## src/rtl/rotor_step_ctrl.sv

```systemverilog
// Rotor stepping controller: loads initial rotor positions and
// advances them once per accepted key, with notch carry and double-step.
module rotor_step_ctrl #(
  parameter int unsigned NOTCH_0 = 16,
  parameter int unsigned NOTCH_1 = 4
) (
  input  logic       clk,
  input  logic       rst,
  input  logic       load,
  input  logic [4:0] pozitie_initiala_0,
  input  logic [4:0] pozitie_initiala_1,
  input  logic [4:0] pozitie_initiala_2,
  input  logic       key_valid,
  output logic       key_ready,
  output logic [4:0] pozitie_0,
  output logic [4:0] pozitie_1,
  output logic [4:0] pozitie_2,
  output logic       pos_valid,
  output logic       cfg_err
);

  localparam logic [4:0] N0 = 5'(NOTCH_0);
  localparam logic [4:0] N1 = 5'(NOTCH_1);

  typedef enum logic [1:0] {
    S_UNCFG = 2'd0,
    S_IDLE  = 2'd1,
    S_BUSY  = 2'd2
  } state_t;

  state_t     state_q;
  logic [4:0] p0_q, p1_q, p2_q;
  logic [4:0] p0_d, p1_d, p2_d;
  logic [4:0] l0_d, l1_d, l2_d;
  logic       err_d;
  logic       ready_q, pv_q, err_q;
  logic       c1, d1;

  function automatic logic [4:0] inc26(input logic [4:0] v);
    return (v == 5'd25) ? 5'd0 : v + 5'd1;
  endfunction

  function automatic logic [4:0] clamp(input logic [4:0] v);
    return (v > 5'd25) ? 5'd0 : v;
  endfunction

  // Stepped positions from the pre-step values, and sanitized load values.
  always_comb begin
    c1    = (p0_q == N0);
    d1    = (p1_q == N1);
    p0_d  = inc26(p0_q);
    p1_d  = (c1 || d1) ? inc26(p1_q) : p1_q;
    p2_d  = d1 ? inc26(p2_q) : p2_q;
    l0_d  = clamp(pozitie_initiala_0);
    l1_d  = clamp(pozitie_initiala_1);
    l2_d  = clamp(pozitie_initiala_2);
    err_d = (pozitie_initiala_0 > 5'd25) ||
            (pozitie_initiala_1 > 5'd25) ||
            (pozitie_initiala_2 > 5'd25);
  end

  // Control FSM with registered handshake and position outputs; load wins.
  always_ff @(posedge clk or posedge rst) begin
    if (rst) begin
      state_q <= S_UNCFG;
      p0_q    <= 5'd0;
      p1_q    <= 5'd0;
      p2_q    <= 5'd0;
      ready_q <= 1'b0;
      pv_q    <= 1'b0;
      err_q   <= 1'b0;
    end else if (load) begin
      state_q <= S_IDLE;
      p0_q    <= l0_d;
      p1_q    <= l1_d;
      p2_q    <= l2_d;
      ready_q <= 1'b1;
      pv_q    <= 1'b0;
      err_q   <= err_d;
    end else begin
      unique case (state_q)
        S_IDLE: begin
          if (key_valid) begin
            state_q <= S_BUSY;
            p0_q    <= p0_d;
            p1_q    <= p1_d;
            p2_q    <= p2_d;
            ready_q <= 1'b0;
            pv_q    <= 1'b1;
          end
        end
        S_BUSY: begin
          state_q <= S_IDLE;
          ready_q <= 1'b1;
          pv_q    <= 1'b0;
        end
        default: begin
          state_q <= S_UNCFG;
          ready_q <= 1'b0;
          pv_q    <= 1'b0;
        end
      endcase
    end
  end

  assign key_ready = ready_q;
  assign pos_valid = pv_q;
  assign cfg_err   = err_q;
  assign pozitie_0 = p0_q;
  assign pozitie_1 = p1_q;
  assign pozitie_2 = p2_q;

endmodule
```

## config.mk

```make
export PLATFORM = ihp-sg13g2
export DESIGN_NAME = rotor_step_ctrl
export DESIGN_NICKNAME = d
export VERILOG_FILES = /design/src/rtl/rotor_step_ctrl.sv
export SDC_FILE = /design/constraint.sdc
export NUM_CORES = 1
export LEC_CHECK = 0
export BUFFER_PORTS_ARGS = -buffer_cell sg13g2_buf_2
export CAP_MARGIN = 30
export CORE_MARGIN = 20
export CORE_UTILIZATION = 30
export CTS_CLUSTER_SIZE = 7
export DETAILED_ROUTE_END_ITERATION = 7
export PLACE_DENSITY_LB_ADDON = 0.08
export SETUP_SLACK_MARGIN = 0.2
export SYNTH_ARGS = -nofsm -noshare
export SYNTH_HDL_FRONTEND = slang
export SYNTH_SLANG_ARGS = --single-unit
export TNS_END_PERCENT = 5
```

## constraint.sdc

```tcl
create_clock -name clk -period 2.94 [get_ports clk]
set_input_delay 0 -clock clk [delete_from_list [all_inputs] [get_ports clk]]
set_output_delay 0 -clock clk [all_outputs]
set_load 0.05 [all_outputs]
```

======== Word-level counts from Yosys, hierarchy flattened ========
Index checks and enable logic that the tools add are counted.
storage, ports and cells
  word-level logic and storage cells ...... 57
  bits of input ports ..................... 19
  output and inout port bits .............. 18
  register bits ........................... 20
operators by class
  order comparisons ....................... 3
  reduce and logical (&&, ||, !) cells .... 10
  equal/unequal tests ..................... 8
  muxes and demuxes ....................... 26
  add/subtract/negate cells ............... 3
operators by type and width
  kind                 count
  $mux 5               17
  $eq 5x5->1 const B   4
  $add 5x1->5 const B  3
  $gt 5x5->1 const B   3
  $reduce_bool 2->1    4
  $reduce_and 3->1     2
  $eq 5x3->1 const B   1
  $mux 1               5
  $mux 2               2
  $pmux 2 s2           1
  $logic_or 1x1->1     3
  $ne 3x3->1 const B   1
  $eq 2x1->1 const B   1
  $eq 2x2->1 const B   1
  $pmux 1 s2           1
  $reduce_and 2->1     1

======== Logic depth before layout (Yosys ltp) ========
Gate-level depths: netlist (run 1).
  depth in word-level cells ............... 6
  mapped depth ............................ 6
  gate-level depth less buffers ........... 5

======== Worst setup path before layout (run 1) ========
No wires, ideal clock.
  kind .................................... reg-to-reg
  from .................................... register p1_q[2] (netlist: pozitie_1[2])
  to ...................................... register p2_q[3] (netlist: pozitie_2[3])
  buffers on the path ..................... 0
  cell stages (with the launch flop) ...... 6
  arrival ................................. 1,118 ps
  slack ................................... 1,694 ps
  library setup time ...................... 128 ps
  data required time ...................... 2,812 ps
  clock period less this slack ............ 1,246 ps
  path through ............................ dfrbpq_1 -> nand2b_1 -> nor4_2 -> nand4_1 -> mux2_1 -> o21ai_1
between the ends
  word-level cells in the longest chain between the ends .. 3
RTL lines
  item                                line  text
  from (decl)                         32    logic [4:0] p0_q, p1_q, p2_q;
  from (signal assigned)              75    p1_q <= l1_d;
  from (signal assigned)              86    p1_q <= p1_d;
  $eq 5x3->1                          50    d1 = (p1_q == N1);
  $reduce_bool 2->1 (no source line)  --
  $reduce_and 3->1 (no source line)   --
  to (signal assigned)                76    p2_q <= l2_d;
  to (signal assigned)                87    p2_q <= p2_d;
  to (decl)                           32
No other way between the ends.
A chain may end at the register's enable or synchronous reset.

======== Worst setup path after layout (run 1) ========
  from .................................... register state_q[1]
  to ...................................... register p2_q[3] (netlist: pozitie_2[3])
between the ends
  word-level cells in the longest chain between the ends .. 3
RTL lines
  item                                line  text
  from (decl)                         31    state_t state_q;
  from (signal assigned)              65    state_q <= S_UNCFG;
  from (signal assigned)              73    state_q <= S_IDLE;
  from (signal assigned)              84    state_q <= S_BUSY;
  $eq 2x1->1                          81    unique case (state_q)
  $reduce_bool 2->1 (no source line)  --
  $reduce_and 3->1 (no source line)   --
No other way between the ends.

==> key figures, run 1 <==
Floorplan
  • Die width: 123.9 um
  • Die ar.: 15340 um^2
  • Tap Count: 0
  • Total I/O pin count: 37
  • Site Rows: 21
  • Starting Density: 31.83%
  • Core ar.: 6630 um^2
  • Die Y: 123.9 um

CTS
  • CTS resizes: 0
  • Hold buffer count at cts: 5
  • Skew-Pair Late Insertion Delay: 190 ps
  • CTS Sinks: 18
  • TritonCTS clock tree: built
  • H-tree depth: 2
  • Clock Tree Buf Depth: 2
  • Clock transition at the registers of the reported paths: 40 ps
  • Total clock buffers created by CTS: 5
  • Postcts setup bufs: 0
  • Root buffer cell: buf_4

Layout
  • NumNets Final: 212
  • Fraction of layout cells with a size suffix above 1: 22.28%
  • Ant. Diodes: 0
  • Area Overhead vs Synth: 23.65%
  • Fillers: 450
  • Non-Filler Instances: 193

Power and ir drop
  • Power per Cell Area: 246.9 nW/um^2
  • VDD IR max: 0.001671 V
  • Pleak: 258.2 nW
  • Final Total Pwr: 0.6441 mW

Critical path
  • Delay-heaviest family, CP: simple AND/OR/NAND/NOR gates
  • Launching point of the worst reg2reg path: state_q[1]
  • Critical Path Max Stage Delay: 380 ps
  • CP bufs+invs: 0
  • Crit Path Class: register to register
  • CP Launch Type: register
  • CP cell instances: nand3b_1 > nor4_2 > nand4_1 > mux2_1 > o21ai_1
  • CP endpoint kind: register
  • Required @ worst endpoint: 3000 ps
  • Slowest cell on crit path: nor4_2
  • Critical path origin: state_q[1]
  • Worst Path Arrival: 1470 ps
  • Max Fanout on Critical Path: 7

Route
  • Drt first pass iters: 4
  • DR WL/cell: 26.47 um
  • Vias after detailed routing: 1176
  • DRT Wirelength: 5.108 mm
  • Final ANT Viol Nets: 0
  • Remaining DRCs: 0
  • Iteration-0 DRC Markers: 52
  • DR vias/cell: 6.093

Status
  • Outcome: complete, no violations

Timing
  • Setup TNS: 0 ps
  • Final Worst Setup Slack: 1530 ps
  • Max-fanout violation count: 0
  • Least-Margin Pin Slew: 388.7 ps
  • Max-slew violations: 0
  • Max_slew headroom: 84.50%
  • Maximum clock frequency: 709.1 MHz
  • Final setup viols: 0
  • Worst clock skew: 2.868 ps
  • Period utilisation layout: 47.97%
  • Final hold violation count: 0
  • Tmin final: 1410 ps
  • RSZ-0062 raised after global routing: false

Synth
  • Synth top area share: 41.79%
  • Dominant synthesized flop cell: dfrbpq_1
  • Register area share after synthesis: 41.79%
  • Largest area contributor in the netlist: dfrbpq_1
  • Syn Std Cell Area: 2110 um^2
  • Largest cells by area after synthesis: dfrbpq_1, o21ai_1, nand3_1
  • Syn Area/Cell: 14.86 um^2
  • Yosys cell types: 29
  • Most frequent cell after synthesis: dfrbpq_1
  • Post-Synthesis Cells: 142
  • Commonest cells in the synthesized netlist: dfrbpq_1, o21ai_1, nand3_1
  • Syn_nets: 161
  • YS warnings: 1
  • Number of synthesized register bits: 18

Placed design
  • I/O Buffers: 36
  • Placer congestion estimate: 0.5117
  • DP Worst Slack: 1577 ps
  • Placed insts: 180
  • DP HPWL: 3.938 mm

Global route
  • Pin count of the biggest net entering global routing: 9
  • Total track usage: 4.693%
  • First-pass GRT wire length: 7.956 mm
  • Antenna violations before repair: 0
  • Grt ovf: 0
  • Vias in the first global route: 1238

Run
  • MaxCap Viol Count: 0

Hold path
  • Hold Startpoint: load
  • Hold Path Class: input port to register
==> metrics by stage <==
step | hold WS, ps | utilization (%) | cell area (um^2)
global route | 10.89 | 39.35 | 2609
CTS | 3.476 | 39.11 | 2593
global placement | 172.9 | 36.62 | 2428
floorplan | 95.57 | - | 2110
detailed placement | 173.9 | 36.62 | 2428
finish | 8.102 | 39.35 | 2609
==> layout by cell type, fill, tap and decap left out <==
| master | netlist | routed |
|---|---|---|
| dlygate4sd3_1 | 0 | 6 |
| nor2b_1 | 6 | 6 |
| nand2_1 | 12 | 12 |
| nor2_1 | 6 | 6 |
| nor3_1 | 3 | 3 |
| nor4_2 | 1 | 1 |
| nand2b_1 | 4 | 4 |
| xnor2_1 | 2 | 2 |
| or3_2 | 1 | 1 |
| buf_1 | 3 | 7 |
| mux2_1 | 5 | 5 |
| or4_1 | 1 | 1 |
| a221oi_1 | 2 | 2 |
| xor2_1 | 3 | 3 |
| buf_4 | 1 | 5 |
| a21o_1 | 1 | 1 |
| or2_1 | 4 | 4 |
| nor4_1 | 1 | 1 |
| and4_1 | 2 | 2 |
| dfrbpq_1 | 18 | 18 |
| buf_2 | 0 | 36 |
| nand4_1 | 4 | 4 |
| nand3b_1 | 2 | 2 |
| a22oi_1 | 5 | 5 |
| o21ai_1 | 16 | 16 |
| nand3_1 | 14 | 14 |
| inv_1 | 9 | 11 |
| and2_1 | 5 | 5 |
| a21oi_1 | 8 | 8 |
| and3_1 | 2 | 2 |
==> where the power goes <==
| part | switching [mW] | internal (mW) | total [mW] |
|---|---|---|---|
| combinational | 0.0875 | 0.0536 | 0.141 |
| clock | 0.0583 | 0.0645 | 0.123 |
| sequential | 0.0225 | 0.357 | 0.380 |
| total | 0.168 | 0.475 | 0.644 |
==> worst paths after layout <==
path	endpoint	slack (ps)	cells past startpoint
max	pozitie_2[3]	1530	5
min	state_q[1]	8	2
max reg2reg	pozitie_2[3]	1530	5
min reg2reg	cfg_err	310	2
max in group asynchronous	key_ready	2570	3
min in group asynchronous	pozitie_2[1]	60	2
==> sequential cells by signal, indices dropped and copies added (netlist names) <==
register	flops
pozitie_0	5
key_ready	1
pozitie_1	5
state_q	1
cfg_err	1
pozitie_2	5
==> kinds of logic (layout without fill, tap and decap cells) <==
logic type	Yosys count	count (layout)	share of synthesized area (%)
AND/OR/NAND/NOR	68	68	30.44
XOR/XNOR	5	5	3.440
flip-flops	18	18	41.79
AO/OA/AOI/OAI	32	32	14.87
multiplexers	5	5	4.300
buffers and inverters	14	65	5.160
==> area by class of cell <==
type / instances / area, um^2 / area share [%]
clock inverter: 2 / 10.89 / 0.4172
clock buffer: 5 / 72.58 / 2.782
inverter: 9 / 48.99 / 1.878
sequential: 18 / 881.8 / 33.80
timing repair buffer: 49 / 475.4 / 18.22
multi-input combinational: 110 / 1119 / 42.91
==> layer usage <==
layer,wire length (um),global-route usage [%]
Metal4,120,0
Metal2,2689,12.01
Metal5,0,0
Metal3,2299,7.357
No activity file was read; power rests on OpenSTA's default activity.
==> run 2: changes to the inputs <==
Settings changed: ABC_AREA set to 1.
Clock period 2.94 ns to 1.45 ns, I/O delays scaled along.
==> run 2 against run 1 <==
Compared with the run above: sequential share of layout area is 0.094 points higher; sequential power grew 120%; setup slack got worse by 1100 ps; register-to-register slack worse by 1100 ps; die area shrank 0.11%.
==> key figures, run 2 <==
Power and ir drop
  • Final Total Pwr: 1.476 mW
  • VDD IR max: 0.003655 V
  • Power per Cell Area: 567.1 nW/um^2
  • Pleak: 260.4 nW

Synth
  • Commonest cells in the synthesized netlist: nand2_1, inv_1, nor2_1
  • Number of synthesized register bits: 18
  • Syn_nets: 191
  • Largest area contributor in the netlist: dfrbpq_1
  • Synth top area share: 41.86%
  • Syn Std Cell Area: 2107 um^2
  • Yosys cell types: 20
  • Register area share after synthesis: 41.86%
  • Most frequent cell after synthesis: nand2_1
  • Post-Synthesis Cells: 172
  • YS warnings: 1
  • Dominant synthesized flop cell: dfrbpq_1
  • Syn Area/Cell: 12.25 um^2
  • Largest cells by area after synthesis: dfrbpq_1, nand2_1, nor2_1

Timing
  • RSZ-0062 raised after global routing: false
  • Hold_ws: 21.27 ps
  • Maximum clock frequency: 944.3 MHz
  • Period utilisation layout: 73.03%
  • Max_slew headroom: 90.37%
  • Max-slew violations: 0
  • Final Worst Setup Slack: 391.0 ps
  • Least-Margin Pin Slew: 241.5 ps
  • Max-fanout violation count: 0
  • Tmin final: 1059 ps
  • Final hold violation count: 0
  • Worst clock skew: 3.354 ps
  • Setup TNS: 0 ps
  • Final setup viols: 0

Run
  • MaxCap Viol Count: 0

Hold path
  • Hold Path Sink: key_ready
  • Hold Path Stages: 3
  • Hold Startpoint: key_valid
  • Hold Path Class: input port to register

Critical path
  • Required @ worst endpoint: 1500 ps
  • Max Fanout on Critical Path: 8
  • Worst Path Arrival: 1110 ps
  • R2r endpoint: pozitie_2[3]
  • Reg2reg setup slack: 390 ps
  • Reg2Reg Depth: 7
  • Crit Path Class: register to register
  • CP endpoint kind: register
  • CP Launch Type: register
  • Launching point of the worst reg2reg path: key_ready

Placed design
  • I/O Buffers: 36
  • Placed insts: 212
  • Placer congestion estimate: 0.5028
  • Placed standard-cell area: 2462 um^2
  • DP HPWL: 3.876 mm
  • DP Worst Slack: 325.2 ps

Layout
  • Fin area: 2602 um^2
  • Commonest cells after routing, fill and taps aside: nand2_1, buf_2, inv_1
  • NumNets Final: 242
  • Most common cell after layout, fill and taps aside: nand2_1
  • Fraction of layout cells with a size suffix above 1: 20.63%
  • Fillers: 450
  • Ant. Diodes: 0
  • Area Overhead vs Synth: 23.51%
  • Non-Filler Instances: 223
  • Post-layout util: 39.24%

Route
  • Vias after detailed routing: 1208
  • DRT Wirelength: 4.689 mm
  • Final ANT Viol Nets: 0
  • WL Metal2: 2.398 mm
  • Drt first pass iters: 4
  • DR vias/cell: 5.417
  • Wire length on Metal4: 46 um
  • DR WL Metal3: 2.244 mm
  • Iteration-0 DRC Markers: 67
  • Remaining DRCs: 0
  • DR WL/cell: 21.03 um

Floorplan
  • Core ar.: 6630 um^2
  • Starting Density: 31.77%
  • Die Y: 123.8 um
  • Site Rows: 21
  • Tap Count: 0
  • Total I/O pin count: 37
  • Die width: 123.8 um
  • Die ar.: 15330 um^2

Global route
  • Antenna violations before repair: 0
  • Pin count of the biggest net entering global routing: 9
  • Vias in the first global route: 1242
  • Total track usage: 4.320%
  • Grt ovf: 0
  • First-pass GRT wire length: 7.437 mm

CTS
  • Skew-Pair Late Insertion Delay: 190 ps
  • Clock transition at the registers of the reported paths: 40 ps
  • TritonCTS clock tree: built
  • CTS Sinks: 18
  • Total clock buffers created by CTS: 5
  • Root buffer cell: buf_4
  • Clock Tree Buf Depth: 2
  • CTS resizes: 0
  • H-tree depth: 2

Status
  • Outcome: complete, no violations
[run 2: worst max path at each step]
stage                   start      endpoint  slack, ps
floorplan           key_ready  pozitie_1[0]        380
global placement    key_ready  pozitie_2[3]        400
detailed placement  key_ready  pozitie_2[3]        330
CTS                 key_ready  pozitie_2[3]        310
global route        key_ready  pozitie_2[3]        230
finish              key_ready  pozitie_2[3]        390
[run 2: logic make-up (layout without fill, tap and decap cells)]
family                    count (synthesis)  after routing  synth area share (%)
DFF                                      18             18                 41.86
buffers and inverters                    25             76                 6.891
and+or+nand+nor                          99             99                 36.87
xor gates and xnor gates                  4              4                 2.756
AOI/OAI and AO/OA                        26             26                 11.62
[run 2: routing by layer]
layer / vias to the layer above / part of all wire (%) / track usage, %
Metal5: - / 0 / 0
Metal4: 0 / 0.98 / 0
Metal3: 16 / 48 / 7.585
Metal2: 530 / 51 / 9.970
Metal1: 662 / - / -
[run 2: critical path: stages (launching register included)]
cell and delay (ps):
dfrbpq_1 210, inv_4 40, nor3_2 160, nand3_1 180, nand2_2 60, buf_1 160, nand2_1 80, o21ai_1 40
[run 2: what timing repair did]
action	CTS	global route
endpoints found under the hold margin	3	0
endpoints found under the setup margin	0	5
setup buffers	0	1
hold buffers	3	0
[run 2: power by group]
group          internal (mW)  total (mW)  switching [mW]
clock                  0.131       0.247           0.116
combinational          0.135       0.406           0.270
sequential             0.764       0.823          0.0588
total                   1.03        1.48           0.445
[run 2: final cells by class]
class                      count  area, um^2  area share [%]
sequential                    18       881.8           33.89
clock buffer                   5       72.58           2.789
clock inverter                 2       10.89          0.4184
multi-input combinational    129        1080           41.49
inverter                      24       137.9           5.300
timing repair buffer          45       419.1           16.11
